[src/rtl/sub_serial_pkg.sv]
// Shared types and constants for the bit-serial subtractor.
// State encoding is fixed so the FSM can be probed consistently across the datapath family.
package sub_serial_pkg;

    localparam logic [1:0] ST_IDLE = 2'd0;
    localparam logic [1:0] ST_WAIT = 2'd1;
    localparam logic [1:0] ST_SUB  = 2'd2;
    localparam logic [1:0] ST_DONE = 2'd3;

    typedef enum logic [1:0] {
        IDLE = ST_IDLE,
        WAIT = ST_WAIT,
        SUB  = ST_SUB,
        DONE = ST_DONE
    } state_t;

    localparam int LOAD_DELAY_MAX = 7;

endpackage

[src/rtl/sub_serial_if.sv]
// Start/operand/result bundle of the bit-serial subtractor.
// The master drives the request and operands; the slave returns the difference and status.
interface sub_serial_if #(
    parameter int WIDTH = 8
);
    logic             en;
    logic [WIDTH-1:0] a;
    logic [WIDTH-1:0] b;
    logic [WIDTH-1:0] out;
    logic             borrow;
    logic             done;

    modport master (output en, a, b, input  out, borrow, done);
    modport slave  (input  en, a, b, output out, borrow, done);
endinterface

[src/rtl/sub_serial_full_sub_cell.sv]
// Combinational 1-bit full subtractor: d = x - y - bin, bout is the borrow out.
module full_sub_cell (
    input  logic x,
    input  logic y,
    input  logic bin,
    output logic d,
    output logic bout
);
    assign d    = x ^ y ^ bin;
    assign bout = (~x & y) | (~(x ^ y) & bin);
endmodule

[src/rtl/sub_serial.sv]
// Bit-serial unsigned subtractor, LSB first, WIDTH + LOAD_DELAY cycles per operation.
// Define SUB_SERIAL_SAT_EN to floor the result at zero when the final borrow is set.
//
//   state | meaning
//   IDLE  | waiting for en; operands captured on the accepting edge
//   WAIT  | LOAD_DELAY idle cycles before the first subtract step
//   SUB   | one bit of the difference per clock
//   DONE  | result held; en acknowledges and returns to IDLE
module sub_serial
    import sub_serial_pkg::*;
#(
    parameter int WIDTH      = 8,
    parameter int LOAD_DELAY = 1
) (
    input  logic        clk,
    input  logic        rst,
    sub_serial_if.slave bus
);
    localparam int CW = $clog2(WIDTH);
    localparam int DW = $clog2(LOAD_DELAY_MAX + 1);
    localparam logic [CW-1:0] CNT_LAST = CW'(WIDTH - 1);
    // Down-counter preload: WAIT exits on the cycle the counter sits at zero.
    localparam logic [DW-1:0] DLY_INIT = DW'((LOAD_DELAY > 0) ? LOAD_DELAY - 1 : 0);

    state_t           state_q, state_d;
    logic [WIDTH-1:0] a_q, a_d, b_q, b_d, out_q, out_d;
    logic [CW-1:0]    cnt_q, cnt_d;
    logic [DW-1:0]    dly_q, dly_d;
    logic             brw_q, brw_d;
    logic             done_q, done_d;
    logic             bit_d, bit_bout;

    full_sub_cell u_cell (
        .x    (a_q[0]),
        .y    (b_q[0]),
        .bin  (brw_q),
        .d    (bit_d),
        .bout (bit_bout)
    );

    always_comb begin
        state_d = state_q;
        a_d     = a_q;
        b_d     = b_q;
        out_d   = out_q;
        cnt_d   = cnt_q;
        dly_d   = dly_q;
        brw_d   = brw_q;
        case (state_q)
            IDLE: begin
                if (bus.en) begin
                    a_d     = bus.a;
                    b_d     = bus.b;
                    out_d   = '0;
                    cnt_d   = '0;
                    brw_d   = 1'b0;
                    dly_d   = DLY_INIT;
                    state_d = (LOAD_DELAY > 0) ? WAIT : SUB;
                end
            end
            WAIT: begin
                if (dly_q == '0) state_d = SUB;
                else             dly_d   = dly_q - 1'b1;
            end
            SUB: begin
                brw_d = bit_bout;
                out_d = {bit_d, out_q[WIDTH-1:1]};
                a_d   = a_q >> 1;
                b_d   = b_q >> 1;
                if (cnt_q == CNT_LAST) begin
                    state_d = DONE;
`ifdef SUB_SERIAL_SAT_EN
                    if (bit_bout) out_d = '0;
`endif
                end else begin
                    cnt_d = cnt_q + 1'b1;
                end
            end
            DONE: begin
                if (bus.en) state_d = IDLE;
            end
        endcase
        done_d = (state_d == DONE);
    end

    always_ff @(posedge clk or posedge rst) begin
        if (rst) begin
            state_q <= IDLE;
            a_q     <= '0;
            b_q     <= '0;
            out_q   <= '0;
            cnt_q   <= '0;
            dly_q   <= '0;
            brw_q   <= 1'b0;
            done_q  <= 1'b0;
        end else begin
            state_q <= state_d;
            a_q     <= a_d;
            b_q     <= b_d;
            out_q   <= out_d;
            cnt_q   <= cnt_d;
            dly_q   <= dly_d;
            brw_q   <= brw_d;
            done_q  <= done_d;
        end
    end

    assign bus.out    = out_q;
    assign bus.borrow = brw_q;
    assign bus.done   = done_q;

endmodule

[src/flat_wrapper.sv]
// flat-port wrapper written by rule: the top's interface ports become plain ports
module sub_serial_flat import sub_serial_pkg::*;
#(
    parameter int WIDTH      = 8,
    parameter int LOAD_DELAY = 1
)
  (clk, rst, bus_en, bus_a, bus_b, bus_out, bus_borrow, bus_done);
  sub_serial_if #(.WIDTH(WIDTH)) bus_i ();
  input  logic clk;
  input  logic rst;
  input wire logic [$bits(bus_i.en)-1:0] bus_en;
  input wire logic [$bits(bus_i.a)-1:0] bus_a;
  input wire logic [$bits(bus_i.b)-1:0] bus_b;
  output wire logic [$bits(bus_i.out)-1:0] bus_out;
  output wire logic [$bits(bus_i.borrow)-1:0] bus_borrow;
  output wire logic [$bits(bus_i.done)-1:0] bus_done;
  assign bus_i.en = bus_en;
  assign bus_i.a = bus_a;
  assign bus_i.b = bus_b;
  assign bus_out = bus_i.out;
  assign bus_borrow = bus_i.borrow;
  assign bus_done = bus_i.done;
  sub_serial #(.WIDTH(WIDTH), .LOAD_DELAY(LOAD_DELAY)) u_core (.clk(clk), .rst(rst), .bus(bus_i));
endmodule
[config.mk]
export PLATFORM = ihp-sg13g2
export DESIGN_NAME = sub_serial_flat
export DESIGN_NICKNAME = d
export VERILOG_FILES = /design/src/rtl/sub_serial_pkg.sv /design/src/rtl/sub_serial_if.sv /design/src/rtl/sub_serial_full_sub_cell.sv /design/src/rtl/sub_serial.sv /design/src/flat_wrapper.sv
export SDC_FILE = /design/constraint.sdc
export NUM_CORES = 1
export LEC_CHECK = 0
export BUFFER_PORTS_ARGS = -buffer_cell sg13g2_buf_2
export CORE_UTILIZATION = 55
export DETAILED_ROUTE_END_ITERATION = 16
export PLACE_DENSITY_LB_ADDON = 0.3
export SYNTH_ARGS = -nofsm -noshare
export SYNTH_HDL_FRONTEND = slang
export SYNTH_SLANG_ARGS = --single-unit
export TNS_END_PERCENT = 20
[constraint.sdc]
create_clock -name clk -period 1.2 [get_ports clk]
set_clock_uncertainty 0.1 [all_clocks]
set_input_delay 0.06 -clock clk [delete_from_list [all_inputs] [get_ports clk]]
set_output_delay 0.06 -clock clk [all_outputs]
set_load 0.01 [all_outputs]
Word-level counts from Yosys, hierarchy flattened
Cells that the tools add are included.

Output and inout port bits: 10. Word-level logic and storage cells: 50. Flip-flop bits (word level): 34. Input bits: 19.

Multiplexer cells: 18. Add/sub/neg operators: 2. Reduce and logical (&&, ||, !) cells: 7. Equality and inequality tests: 8. Bitwise operators: 7.

Operator list (count): $pmux W8 S2 (3); $mux W8 (3); $pmux W3 S2 (2); $mux W3 (3); $mux W2 (4); $pmux W2 S4 (1); $eq A2 B2 Y1 const B (3); $ne A2 B2 Y1 const B (3); $reduce_and A3 Y1 (2); $reduce_bool A2 Y1 (2); $add A3 B1 Y3 const B (1); $eq A3 B3 Y1 const B (1); $logic_not A3 Y1 (1); $sub A3 B1 Y3 const B (1); $and A1 B1 Y1 (2); $eq A2 B1 Y1 const B (1); $logic_not A2 Y1 (1); $not A1 Y1 (2); $pmux W1 S2 (1); $reduce_and A2 Y1 (1); $xor A1 B1 Y1 (2); $mux W1 (1); $or A1 B1 Y1 (1).

Longest topological paths before layout
Gate-level depths: netlist of the first run.

Word-level depth: 5. Mapped depth: 5. Gate-level depth less buffers: 3.

Cells and area by module
Synthesis of the first run repeated with hierarchy kept, for this count alone.

Cell total of the unflattened synthesis: 165. Area, all modules: 2998.6 um^2.

By module, submodules not included: sub_serial (area an instance 2945.9 um^2, cells an instance 160, sequential area each 1665.6 um^2, instances 1); full_sub_cell (area an instance 52.6 um^2, cells an instance 5, sequential area each 0.0 um^2, instances 1).

Worst setup path after synthesis of the first run
No wires, ideal clock.

Path kind: register to register. Start point: register u_core.state_q[1]. End point: register u_core.a_q[3]. Cell stages (with the launch flop): 6. Arrival time: 0.614 ns. Data required time: 0.972 ns. Clock period less this slack: 0.842 ns. Path buffers: 2. Slack: 0.358 ns. Setup time: 0.128 ns. Cells stage by stage: dfrbpq_1 > buf_8 > nor2_2 > buf_8 > o21ai_1 > o21ai_1.

Longest elaborated chain between the ends: 3. Elaborated cells between the ends (all ways): 6. Classes of those cells: eq/ne: 2; mux: 1; reduce/logical: 3.

RTL lines: start, declared (RTL line sub_serial.sv:25) `state_t state_q, state_d;`; start signal, assigned (RTL line sub_serial.sv:97) `state_q <= state_d;`; $eq A2 B2 Y1 or $logic_not A2 Y1 (tied branches) (RTL line sub_serial.sv:49) `case (state_q)`; $reduce_bool A2 Y1 (no line) or $ne A2 B2 Y1 (tied branches); $reduce_and A2 Y1 (no line); end signal, assigned (RTL line sub_serial.sv:89) `a_q <= '0;`; end signal, assigned (RTL line sub_serial.sv:98) `a_q <= a_d;`; end, declared (RTL line sub_serial.sv:26) `logic [WIDTH-1:0] a_q, a_d, b_q, b_d, out_q, out_d;`.

Several ways; a longest one is shown, not always the timed one. A chain may end at the register's enable or synchronous reset.

Worst setup path in the final report of the first run
Same ends and word-level chain as after synthesis.

==> run summary, run 1 <==
Gr ovfl total: 0
Vias in the first global route: 1473
Slowest-stage cell, CP: dfrbpq_1
Clock Latency Late Sink: 0.22 ns
Most common cell after layout, fill and taps aside: o21ai_1
Final #Nets: 252
Clock sink count: 34
Fraction of layout cells with a size suffix above 1: 0.1730
Reg clk slew, reported paths: 0.04 ns
Initial antenna violation count: 0
CTS tree: done
Setup TNS: 0 ns
Max IR drop VDD: 10.14 mV
Die Y: 108.0 µm
Final hold viol count: 0
Initial Util: 0.5949
Hold Path Origin: bus_en
Top Family by Delay on Critical Path: buffers and inverters
RePlAce Congestion: 0.4883
Drt pass-1 iters: 4
Well Taps: 0
Power Density: 1106 nW/µm²
Area Growth Syn to Fin: 24.61%
Commonest cells after routing, fill and taps aside: o21ai_1 (43), dfrbpq_1 (34), buf_2 (29)
Max-Cap Viols: 0
Synth Net Count: 181
Max Clk Rate: 900.1 MHz
Max_slew headroom: 0.8662
Die width: 108.0 µm
Clk root buf: buf_4
Avg Inst Size Synth: 18.11 µm²
CP startpoint: u_core.state_q[1]$_DFF_PP0_
Antenna Nets Post-Route: 0
TritonCTS Buffers: 9
Placeable Area: 4932 µm²
Slew Viols, Final: 0
FP Rows: 18
Slew @ Worst Pin: 0.3356 ns
Max-fanout violation count: 0
RSZ-0062 raised after global routing: no
Period minus WS final: 1.111 ns
GRT Util Overall: 0.06897
Critical path class: register to register
CP peak stage delay: 0.26 ns
WL/cell: 23.89 µm
Largest net degree at the start of global routing: 9
Yosys reg bits: 34
Ys Warns: 1
Deepest clock path buffer count: 2
Tcrit/Tclk final: 0.9258
IO Pins: 29
Critical Path, Cell by Cell: buf_1 -> nor2_2 -> buf_1 -> o21ai_1 -> o21ai_1
Synthesized instance count: 162
Mapped cell area: 2934 µm²
Overall Power: 4.043 mW
DRT iter0 DRCs: 87
Hold Crit Class: primary input to register
Die footprint: 11670 µm²
DPL Wire Length: 4042 µm
Setup crit start kind: register
Yosys cell types: 22
Status: finished clean
Vias per cell: 6.076
Drc violations: 0
IO buf count: 28
Seq/Total Area, Yosys: 0.5678
Antenna cell count: 0
R2r startpoint: u_core.state_q[1]$_DFF_PP0_
Critical path capture point type: register
CP bufs+invs: 2
Via count: 1440
First-pass GRT wire length: 8942 µm
Worst Path Max Fanout: 8
Leak: 105.9 nW
Critical Path AT: 1.11 ns
Req. time, crit path: 1.20 ns
Final setup violation count: 0
H-tree Lvls: 3
Routed wire length: 5662 µm
worst paths after layout:
path	end	slack [ns]	cells after the start
worst max register to register	u_core.a_q[3]$_DFFE_PP0P_	0.09	5
worst min-delay path	u_core.b_q[7]$_DFFE_PP0P_	0.02	3
worst max-delay path	u_core.a_q[3]$_DFFE_PP0P_	0.09	5
max in group asynchronous	u_core.bus.out[4]$_DFFE_PP0P_	0.64	3
min in group asynchronous	u_core.b_q[6]$_DFFE_PP0P_	0.06	2
worst min register to register	u_core.a_q[4]$_DFFE_PP0P_	0.20	2
where the power goes:
group          switching (mW)  total [mW]  internal [mW]
clock                   0.270       0.559          0.289
sequential              0.213        2.36           2.15
combinational           0.636        1.12          0.486
total                    1.12        4.04           2.92
state kept, by name (all words and copies together), names as in the netlist:
name               flops
u_core.bus.out         8
u_core.cnt_q           3
u_core.state_q         2
u_core.bus.borrow      1
u_core.dly_q           3
u_core.a_q             8
u_core.b_q             8
u_core.bus.done        1
worst reg2reg max path: stages (launching register included):
cell,delay [ns]
dfrbpq_1,0.26
buf_1,0.18
nor2_2,0.12
buf_1,0.14
o21ai_1,0.13
o21ai_1,0.06
cell usage after synthesis (all sizes together):
cell type	instances	area, µm²
o21ai	43	390.1
dfrbpq	34	1666
a22oi	16	173.6
buf	10	147.0
a21o	9	114.3
and2	9	81.65
a21oi	8	72.58
inv	7	38.10
nand2	6	43.55
nor2	6	47.17
nor2b	6	61.69
nand2b	2	18.14
a221oi	1	14.52
and3	1	12.70
and4	1	14.52
or2	1	9.072
xnor2	1	14.52
xor2	1	14.52
area by class of cell:
class                           count  area [µm²]
Multi-Input combinational cell    111        1083
Clock buffer                        9       130.6
Fill cell                         210        1276
Timing Repair Buffer               70       705.8
Clock inverter                      6       32.66
Inverter                            7       38.10
Sequential cell                    34        1666
timing repair:
item,4_1_cts,5_1_grt
resized for setup,0,0
setup buffers,0,0
hold buffers,16,0
hold endpoints to repair,16,0
cell families after synthesis:
logic type	Yosys count	synth area share
xor+xnor	2	0.009897
flops	34	0.5678
buf+inv	17	0.06309
compound gates	77	0.2608
simple gates	32	0.09835
metal layers:
metal | track usage | wire length, µm
Metal2 | 0.1911 | 3222
Metal3 | 0.09531 | 2248
Metal4 | 0.002834 | 192
Metal5 | 0 | 0
through the flow:
| step | setup slack (ns) | cells | instance area (µm²) | hold slack (ns) | util |
|---|---|---|---|---|---|
| after floorplan | 0.2425 | 162 | 2934 | 0.06892 | - |
| after detailed placement | 0.1375 | 206 | 3231 | 0.1521 | 0.6553 |
| final | 0.08898 | 237 | 3656 | 0.02400 | 0.7414 |
| after global routing | 0.008548 | 237 | 3656 | 0.02015 | 0.7414 |
| after CTS | 0.1150 | 237 | 3656 | 0.01519 | 0.7414 |
| after global placement | 0.1866 | 206 | 3231 | 0.1485 | 0.6553 |
(Power assumes the default switching activity.)
==> inputs of run 2 (changes only) <==
--- a/config.mk
+++ b/config.mk
@@ -6,7 +6,7 @@
 export NUM_CORES = 1
 export LEC_CHECK = 0
 export BUFFER_PORTS_ARGS = -buffer_cell sg13g2_buf_2
-export CORE_UTILIZATION = 55
+export CORE_UTILIZATION = 50
 export DETAILED_ROUTE_END_ITERATION = 16
 export PLACE_DENSITY_LB_ADDON = 0.3
 export SYNTH_ARGS = -nofsm -noshare
==> constraint.sdc (replaced) <==
create_clock -name clk -period 1 [get_ports clk]
set_clock_uncertainty 0.1 [all_clocks]
set_input_delay 0.05 -clock clk [delete_from_list [all_inputs] [get_ports clk]]
set_output_delay 0.05 -clock clk [all_outputs]
set_load 0.01 [all_outputs]
==> run 2 against run 1 <==
Against the previous run: via count up 1.7%; power grew 22%; combinational power rose by 29%; clock power grew 21%; sequential power up 19%; maximum frequency increased by 18%; critical endpoint is now u_core.bus.borrow$_DFFE_PP0P_; core utilization is 5.3 points lower; global-route usage fell by 0.19 points; die area up 6.7%; routed wire length shrank 3.6%; highest routed layer is now Metal5; cell count up 0.42%.
==> run summary, run 2 (synthesized netlist as in run 1, its figures left out) <==
DPL Wire Length: 4058 µm (was 4042 µm)
Max-Cap Viols: 0 (unchanged)
Most common cell after layout, fill and taps aside: o21ai_1 (unchanged)
Antenna cell count: 0 (unchanged)
Metal3 usage: 0.09371 (was 0.09531)
Hold Crit Class: primary input to register (unchanged)
Clk root buf: buf_4 (unchanged)
Reg clk slew, reported paths: 0.04 ns (about the same)
Vias per cell: 6.155 (was 6.076)
Fraction of layout cells with a size suffix above 1: 0.2353 (was 0.1730)
Setup crit start kind: register (unchanged)
Overall Power: 4.944 mW (was 4.043 mW)
Via count: 1465 (was 1440)
Max-fanout violation count: 0 (unchanged)
Grt Metal2 use: 0.1865 (was 0.1911)
Req. time, crit path: 0.98 ns (was 1.20 ns)
Max_slew headroom: 0.9076 (was 0.8662)
Vias in the first global route: 1411 (was 1473)
DRT iter0 DRCs: 100 (was 87)
Final Worst Setup Slack: 0.06071 ns (was 0.08898 ns)
Max IR drop VDD: 9.623 mV (was 10.14 mV)
FP Rows: 19 (was 18)
Leak: 135.2 nW (was 105.9 nW)
Clock Latency Late Sink: 0.22 ns (about the same)
Initial Util: 0.5353 (was 0.5949)
Wl on Metal2: 2934 µm (was 3222 µm)
Die Y: 111.6 µm (was 108.0 µm)
RSZ-0062 raised after global routing: no (unchanged)
IO buf count: 28 (unchanged)
Initial antenna violation count: 0 (unchanged)
GRT Max-Usage Layer: Metal2 (unchanged)
Final cell count without fillers: 238 (was 237)
Commonest cells after routing, fill and taps aside: o21ai_1 (43), buf_2 (35), dfrbpq_1 (32) (was o21ai_1 (43), dfrbpq_1 (34), buf_2 (29))
Final #Nets: 253 (was 252)
Drc violations: 0 (unchanged)
Well Taps: 0 (unchanged)
RePlAce Congestion: 0.4920 (was 0.4883)
Fin util: 0.6885 (was 0.7414)
Status: finished clean (unchanged)
Critical path capture point type: register (unchanged)
Critical path class: register to register (unchanged)
Gr ovfl total: 0 (unchanged)
Tcrit/Tclk final: 0.9393 (was 0.9258)
Flop2flop setup slack: 0.06 ns (was 0.09 ns)
Placeable Area: 5481 µm² (was 4932 µm²)
Hold Slack: 0.04015 ns (was 0.02400 ns)
Critical Path AT: 0.92 ns (was 1.11 ns)
Clock sink count: 34 (unchanged)
Largest net degree at the start of global routing: 9 (unchanged)
Drt pass-1 iters: 4 (unchanged)
WL/cell: 22.94 µm (was 23.89 µm)
Final hold viol count: 0 (unchanged)
IO Pins: 29 (unchanged)
GRT Util Overall: 0.06712 (was 0.06897)
Max Clk Rate: 1065 MHz (was 900.1 MHz)
Setup TNS: 0 ns (unchanged)
Design area: 3774 µm² (was 3656 µm²)
H-tree Lvls: 3 (unchanged)
Slew @ Worst Pin: 0.2318 ns (was 0.3356 ns)
Power Density: 1310 nW/µm² (was 1106 nW/µm²)
Antenna Nets Post-Route: 0 (unchanged)
Worst Path Max Fanout: 8 (unchanged)
First-pass GRT wire length: 9151 µm (was 8942 µm)
Die width: 111.6 µm (was 108.0 µm)
Wire length on Metal3: 2206 µm (was 2248 µm)
Deepest clock path buffer count: 2 (unchanged)
Metal4 usage: 0 (was 0.002834)
TritonCTS Buffers: 9 (unchanged)
DP Area: 3290 µm² (was 3231 µm²)
CTS tree: done (unchanged)
Slew Viols, Final: 0 (unchanged)
Die footprint: 12450 µm² (was 11670 µm²)
Final setup violation count: 0 (unchanged)
Placed Cells: 204 (was 206)
Pre-CTS setup slack: -0.02065 ns (was 0.1375 ns)
Area Growth Syn to Fin: 28.63% (was 24.61%)
Routed wire length: 5460 µm (was 5662 µm)
Period minus WS final: 0.9393 ns (was 1.111 ns)
Metal4 WL: 311 µm (was 192 µm)
==> run 2: cell types whose count changed in the layout (fill, tap and decap cells not counted), sizes merged <==
cell	previous run	this run
buf	63	62
dlygate4sd3	16	18
==> run 2: final cells by class <==
cell class	instances	area (µm²)
Clock buffer	9	130.6
Clock inverter	6	32.66
Fill cell	249	1707
Inverter	7	38.10
Multi-Input combinational cell	111	1083
Sequential cell	34	1669
Timing Repair Buffer	71	820.1
==> run 2: power by group <==
part	switching, mW	internal [mW]
sequential	0.238	2.59
combinational	0.759	0.686
clock	0.326	0.347
==> run 2: path summary, 6_finish.rpt <==
path,start,cells past startpoint,to
min in group asynchronous,rst,3,u_core.b_q[1]$_DFFE_PP0P_
max in group asynchronous,rst,4,u_core.a_q[4]$_DFFE_PP0P_
setup / recovery,u_core.state_q[0]$_DFF_PP0_,5,u_core.bus.borrow$_DFFE_PP0P_
setup reg to reg,u_core.state_q[0]$_DFF_PP0_,5,u_core.bus.borrow$_DFFE_PP0P_
hold reg to reg,u_core.cnt_q[1]$_DFFE_PP0P_,2,u_core.cnt_q[1]$_DFFE_PP0P_
hold / removal,bus_en,3,u_core.state_q[1]$_DFF_PP0_
==> run 2: routing by layer <==
layer   up-vias  share of wire
Metal1      750              -
Metal4        2          0.057
Metal2      663           0.54
Metal5        -         0.0013
Metal3       50           0.40
==> run 2: worst max-delay path, cell delays in order, from the launching register on <==
cell and delay [ns]:
dfrbpq_2 0.21, buf_4 0.10, buf_2 0.11, nor2_1 0.07
a22oi_1 0.08, o21ai_1 0.14
==> run 2: what timing repair did <==
item	4_1_cts	5_1_grt
hold buffers	18	0
pin swaps	0	2
resized for setup	2	5
endpoints found under the setup margin	4	12
endpoints found under the hold margin	17	0
setup buffers	0	1
==> inputs of run 3 (changes only) <==
--- a/config.mk
+++ b/config.mk
@@ -9,6 +9,8 @@
 export CORE_UTILIZATION = 50
 export DETAILED_ROUTE_END_ITERATION = 16
 export PLACE_DENSITY_LB_ADDON = 0.3
+export SETUP_SLACK_MARGIN = 0.2
+export SKIP_LAST_GASP = 1
 export SYNTH_ARGS = -nofsm -noshare
 export SYNTH_HDL_FRONTEND = slang
 export SYNTH_SLANG_ARGS = --single-unit
==> constraint.sdc (replaced) <==
create_clock -name clk -period 0.8 [get_ports clk]
set_clock_uncertainty 0.1 [all_clocks]
set_input_delay 0.04 -clock clk [delete_from_list [all_inputs] [get_ports clk]]
set_output_delay 0.04 -clock clk [all_outputs]
set_load 0.01 [all_outputs]
==> run 3 against run 2 <==
Against the previous run: the run now ends with hold timing, setup timing unresolved; worst setup slack got worse by 0.16 ns; routed wire length rose by 3.3%; maximum frequency grew 4.4%; largest cell class unchanged; largest power group unchanged; highest routed layer is now Metal4; clock power is 25% higher; final area shrank 1.3%; power up 34%.
==> run summary, run 3 (synthesized netlist as in run 1, its figures left out) <==
Critical Path AT: 0.89 ns (was 0.92 ns)
Violated checks: hold timing, setup timing
IO buf count: 28 (unchanged)
Wl on Metal2: 3177 µm (was 2934 µm)
Max_slew headroom: 0.9431 (was 0.9076)
Hold Crit Class: primary input to register (unchanged)
Routed wire length: 5641 µm (was 5460 µm)
Max Clk Rate: 1112 MHz (was 1065 MHz)
Final cell count without fillers: 235 (was 238)
Worst Hold Path EP: u_core.b_q[7]$_DFFE_PP0P_ (was u_core.state_q[1]$_DFF_PP0_)
Final #Nets: 250 (was 253)
Fillers: 256 (was 249)
Hold Path Origin: bus_b[7] (was bus_en)
Gr ovfl total: 0 (unchanged)
H-tree Lvls: 3 (unchanged)
Fraction of layout cells with a size suffix above 1: 0.2979 (was 0.2353)
Critical path class: register to register (unchanged)
Via count: 1470 (was 1465)
Placeable Area: 5481 µm² (unchanged)
Max-fanout violation count: 0 (unchanged)
Slew Viols, Final: 0 (unchanged)
First-pass GRT wire length: 8892 µm (was 9151 µm)
DPL Wire Length: 4192 µm (was 4058 µm)
Clock sink count: 34 (unchanged)
Worst Path Max Fanout: 8 (unchanged)
Die footprint: 12450 µm² (unchanged)
Period minus WS final: 0.8993 ns (was 0.9393 ns)
CTS tree: done (unchanged)
Power Density: 1774 nW/µm² (was 1310 nW/µm²)
Leak: 137.9 nW (was 135.2 nW)
Status: finished with violations (was finished clean)
Worst R2R End: u_core.a_q[2]$_DFFE_PP0P_ (was u_core.bus.borrow$_DFFE_PP0P_)
WL/cell: 24.00 µm (was 22.94 µm)
Pre-CTS setup slack: -0.1026 ns (was -0.02065 ns)
Die width: 111.6 µm (unchanged)
Final hold viol count: 15 (was 0)
Vias in the first global route: 1461 (was 1411)
Overall Power: 6.606 mW (was 4.944 mW)
Req. time, crit path: 0.79 ns (was 0.98 ns)
Most common cell after layout, fill and taps aside: o21ai_1 (unchanged)
Reg clk slew, reported paths: 0.04 ns (about the same)
Critical path capture point type: register (unchanged)
CP peak stage delay: 0.23 ns (was 0.21 ns)
Final setup violation count: 32 (was 0)
Slowest-stage cell, CP: dfrbpq_2 (unchanged)
Area Growth Syn to Fin: 26.90% (was 28.63%)
Max-Cap Viols: 0 (unchanged)
Hold Slack: -0.08433 ns (was 0.04015 ns)
Metal4 WL: 142 µm (was 311 µm)
Antenna cell count: 0 (unchanged)
FP Rows: 19 (unchanged)
Critical Path, Cell by Cell: buf_1 -> buf_8 -> buf_8 -> a22oi_1 -> o21ai_1 (was buf_4 -> buf_2 -> nor2_1 -> a22oi_1 -> o21ai_1)
Top Family by Delay on Critical Path: buffers and inverters (was compound AO/OA/AOI/OAI gates)
Clk root buf: buf_4 (unchanged)
Antenna Nets Post-Route: 0 (unchanged)
Tcrit/Tclk final: 1.124 (was 0.9393)
RePlAce Congestion: 0.4772 (was 0.4920)
Wire length on Metal3: 2320 µm (was 2206 µm)
TritonCTS Buffers: 9 (unchanged)
Initial Util: 0.5353 (unchanged)
IO Pins: 29 (unchanged)
CP bufs+invs: 3 (was 2)
RSZ-0062 raised after global routing: yes (was no)
R2r startpoint: u_core.state_q[1]$_DFF_PP0_ (was u_core.state_q[0]$_DFF_PP0_)
Clock Latency Late Sink: 0.22 ns (about the same)
Hold Crit Depth: 3 (unchanged)
Setup crit start kind: register (unchanged)
DRT iter0 DRCs: 130 (was 100)
Vias per cell: 6.255 (was 6.155)
Final Worst Setup Slack: -0.09932 ns (was 0.06071 ns)
Well Taps: 0 (unchanged)
Drt pass-1 iters: 4 (unchanged)
Flop2flop setup slack: -0.1 ns (was 0.06 ns)
GRT Util Overall: 0.06520 (was 0.06712)
Commonest cells after routing, fill and taps aside: o21ai_1 (43), buf_2 (41), dfrbpq_1 (32) (was o21ai_1 (43), buf_2 (35), dfrbpq_1 (32))
Crit-path most repeated cell: buf_8
Initial antenna violation count: 0 (unchanged)
Die Y: 111.6 µm (unchanged)
FF-to-FF path depth: 5 (unchanged)
Max IR drop VDD: 23.24 mV (was 9.623 mV)
Placed Cells: 216 (was 204)
Slew @ Worst Pin: 0.1426 ns (was 0.2318 ns)
Deepest clock path buffer count: 2 (unchanged)
Drc violations: 0 (unchanged)
Largest net degree at the start of global routing: 9 (unchanged)
run 3: cell types whose count changed in the layout (fill, tap and decap cells not counted), sizes merged:
cell / change
buf: +13
dlygate4sd3: -16
run 3: worst max-delay path by stage:
stage | to | slack [ns] | cells past startpoint | from
after floorplan | u_core.a_q[3]$_DFFE_PP0P_ | -0.04 | 5 | u_core.state_q[1]$_DFF_PP0_
after global placement | u_core.b_q[1]$_DFFE_PP0P_ | -0.05 | 5 | u_core.state_q[1]$_DFF_PP0_
after detailed placement | u_core.b_q[1]$_DFFE_PP0P_ | -0.10 | 4 | u_core.state_q[1]$_DFF_PP0_
after CTS | u_core.b_q[4]$_DFFE_PP0P_ | -0.06 | 5 | u_core.state_q[1]$_DFF_PP0_
after global routing | u_core.cnt_q[1]$_DFFE_PP0P_ | -0.14 | 5 | u_core.state_q[0]$_DFF_PP0_
final | u_core.a_q[2]$_DFFE_PP0P_ | -0.1 | 5 | u_core.state_q[1]$_DFF_PP0_
run 3: worst register-to-register path, stage by stage (launching register included):
cell      delay [ns]
dfrbpq_2        0.23
buf_1           0.10
buf_8           0.08
buf_8           0.07
a22oi_1         0.08
o21ai_1         0.10
run 3: layer usage:
| layer | GRT usage | vias up | share of wire |
|---|---|---|---|
| Metal5 | 0 | - | 0 |
| Metal4 | 0 | 0 | 0.025 |
| Metal3 | 0.09517 | 35 | 0.41 |
| Metal2 | 0.1757 | 686 | 0.56 |
| Metal1 | - | 749 | - |
run 3: repair_timing:
action	in CTS	in global routing
setup buffers	0	2
cloned	0	0
hold buffers	1	1
pin swaps	0	2
resized for setup	7	10
endpoints found under the setup margin	44	44
hold endpoints to repair	19	16
run 3: layout make-up:
| cell class | count | area (µm²) | area share |
|---|---|---|---|
| Timing Repair Buffer | 68 | 756.6 | 0.2032 |
| Multi-Input combinational cell | 111 | 1089 | 0.2924 |
| Inverter | 7 | 45.36 | 0.01218 |
| Clock inverter | 6 | 32.66 | 0.008772 |
| Clock buffer | 9 | 130.6 | 0.03509 |
| Sequential cell | 34 | 1669 | 0.4483 |
run 3: through the flow:
step | cell area, µm² | util | TNS (ns)
3_3_place_gp | 3435 | 0.6266 | -1.013
2_1_floorplan | 2939 | - | -0.5529
5_1_grt | 3723 | 0.6792 | -3.325
4_1_cts | 3638 | 0.6637 | -1.081
6_report | 3723 | 0.6792 | -1.814
3_5_place_dp | 3435 | 0.6266 | -2.048
run 3: where the power goes:
part           internal, mW  switching, mW
clock network         0.434          0.407
logic                  1.16           1.05
registers              3.23          0.321
total                  4.82           1.78
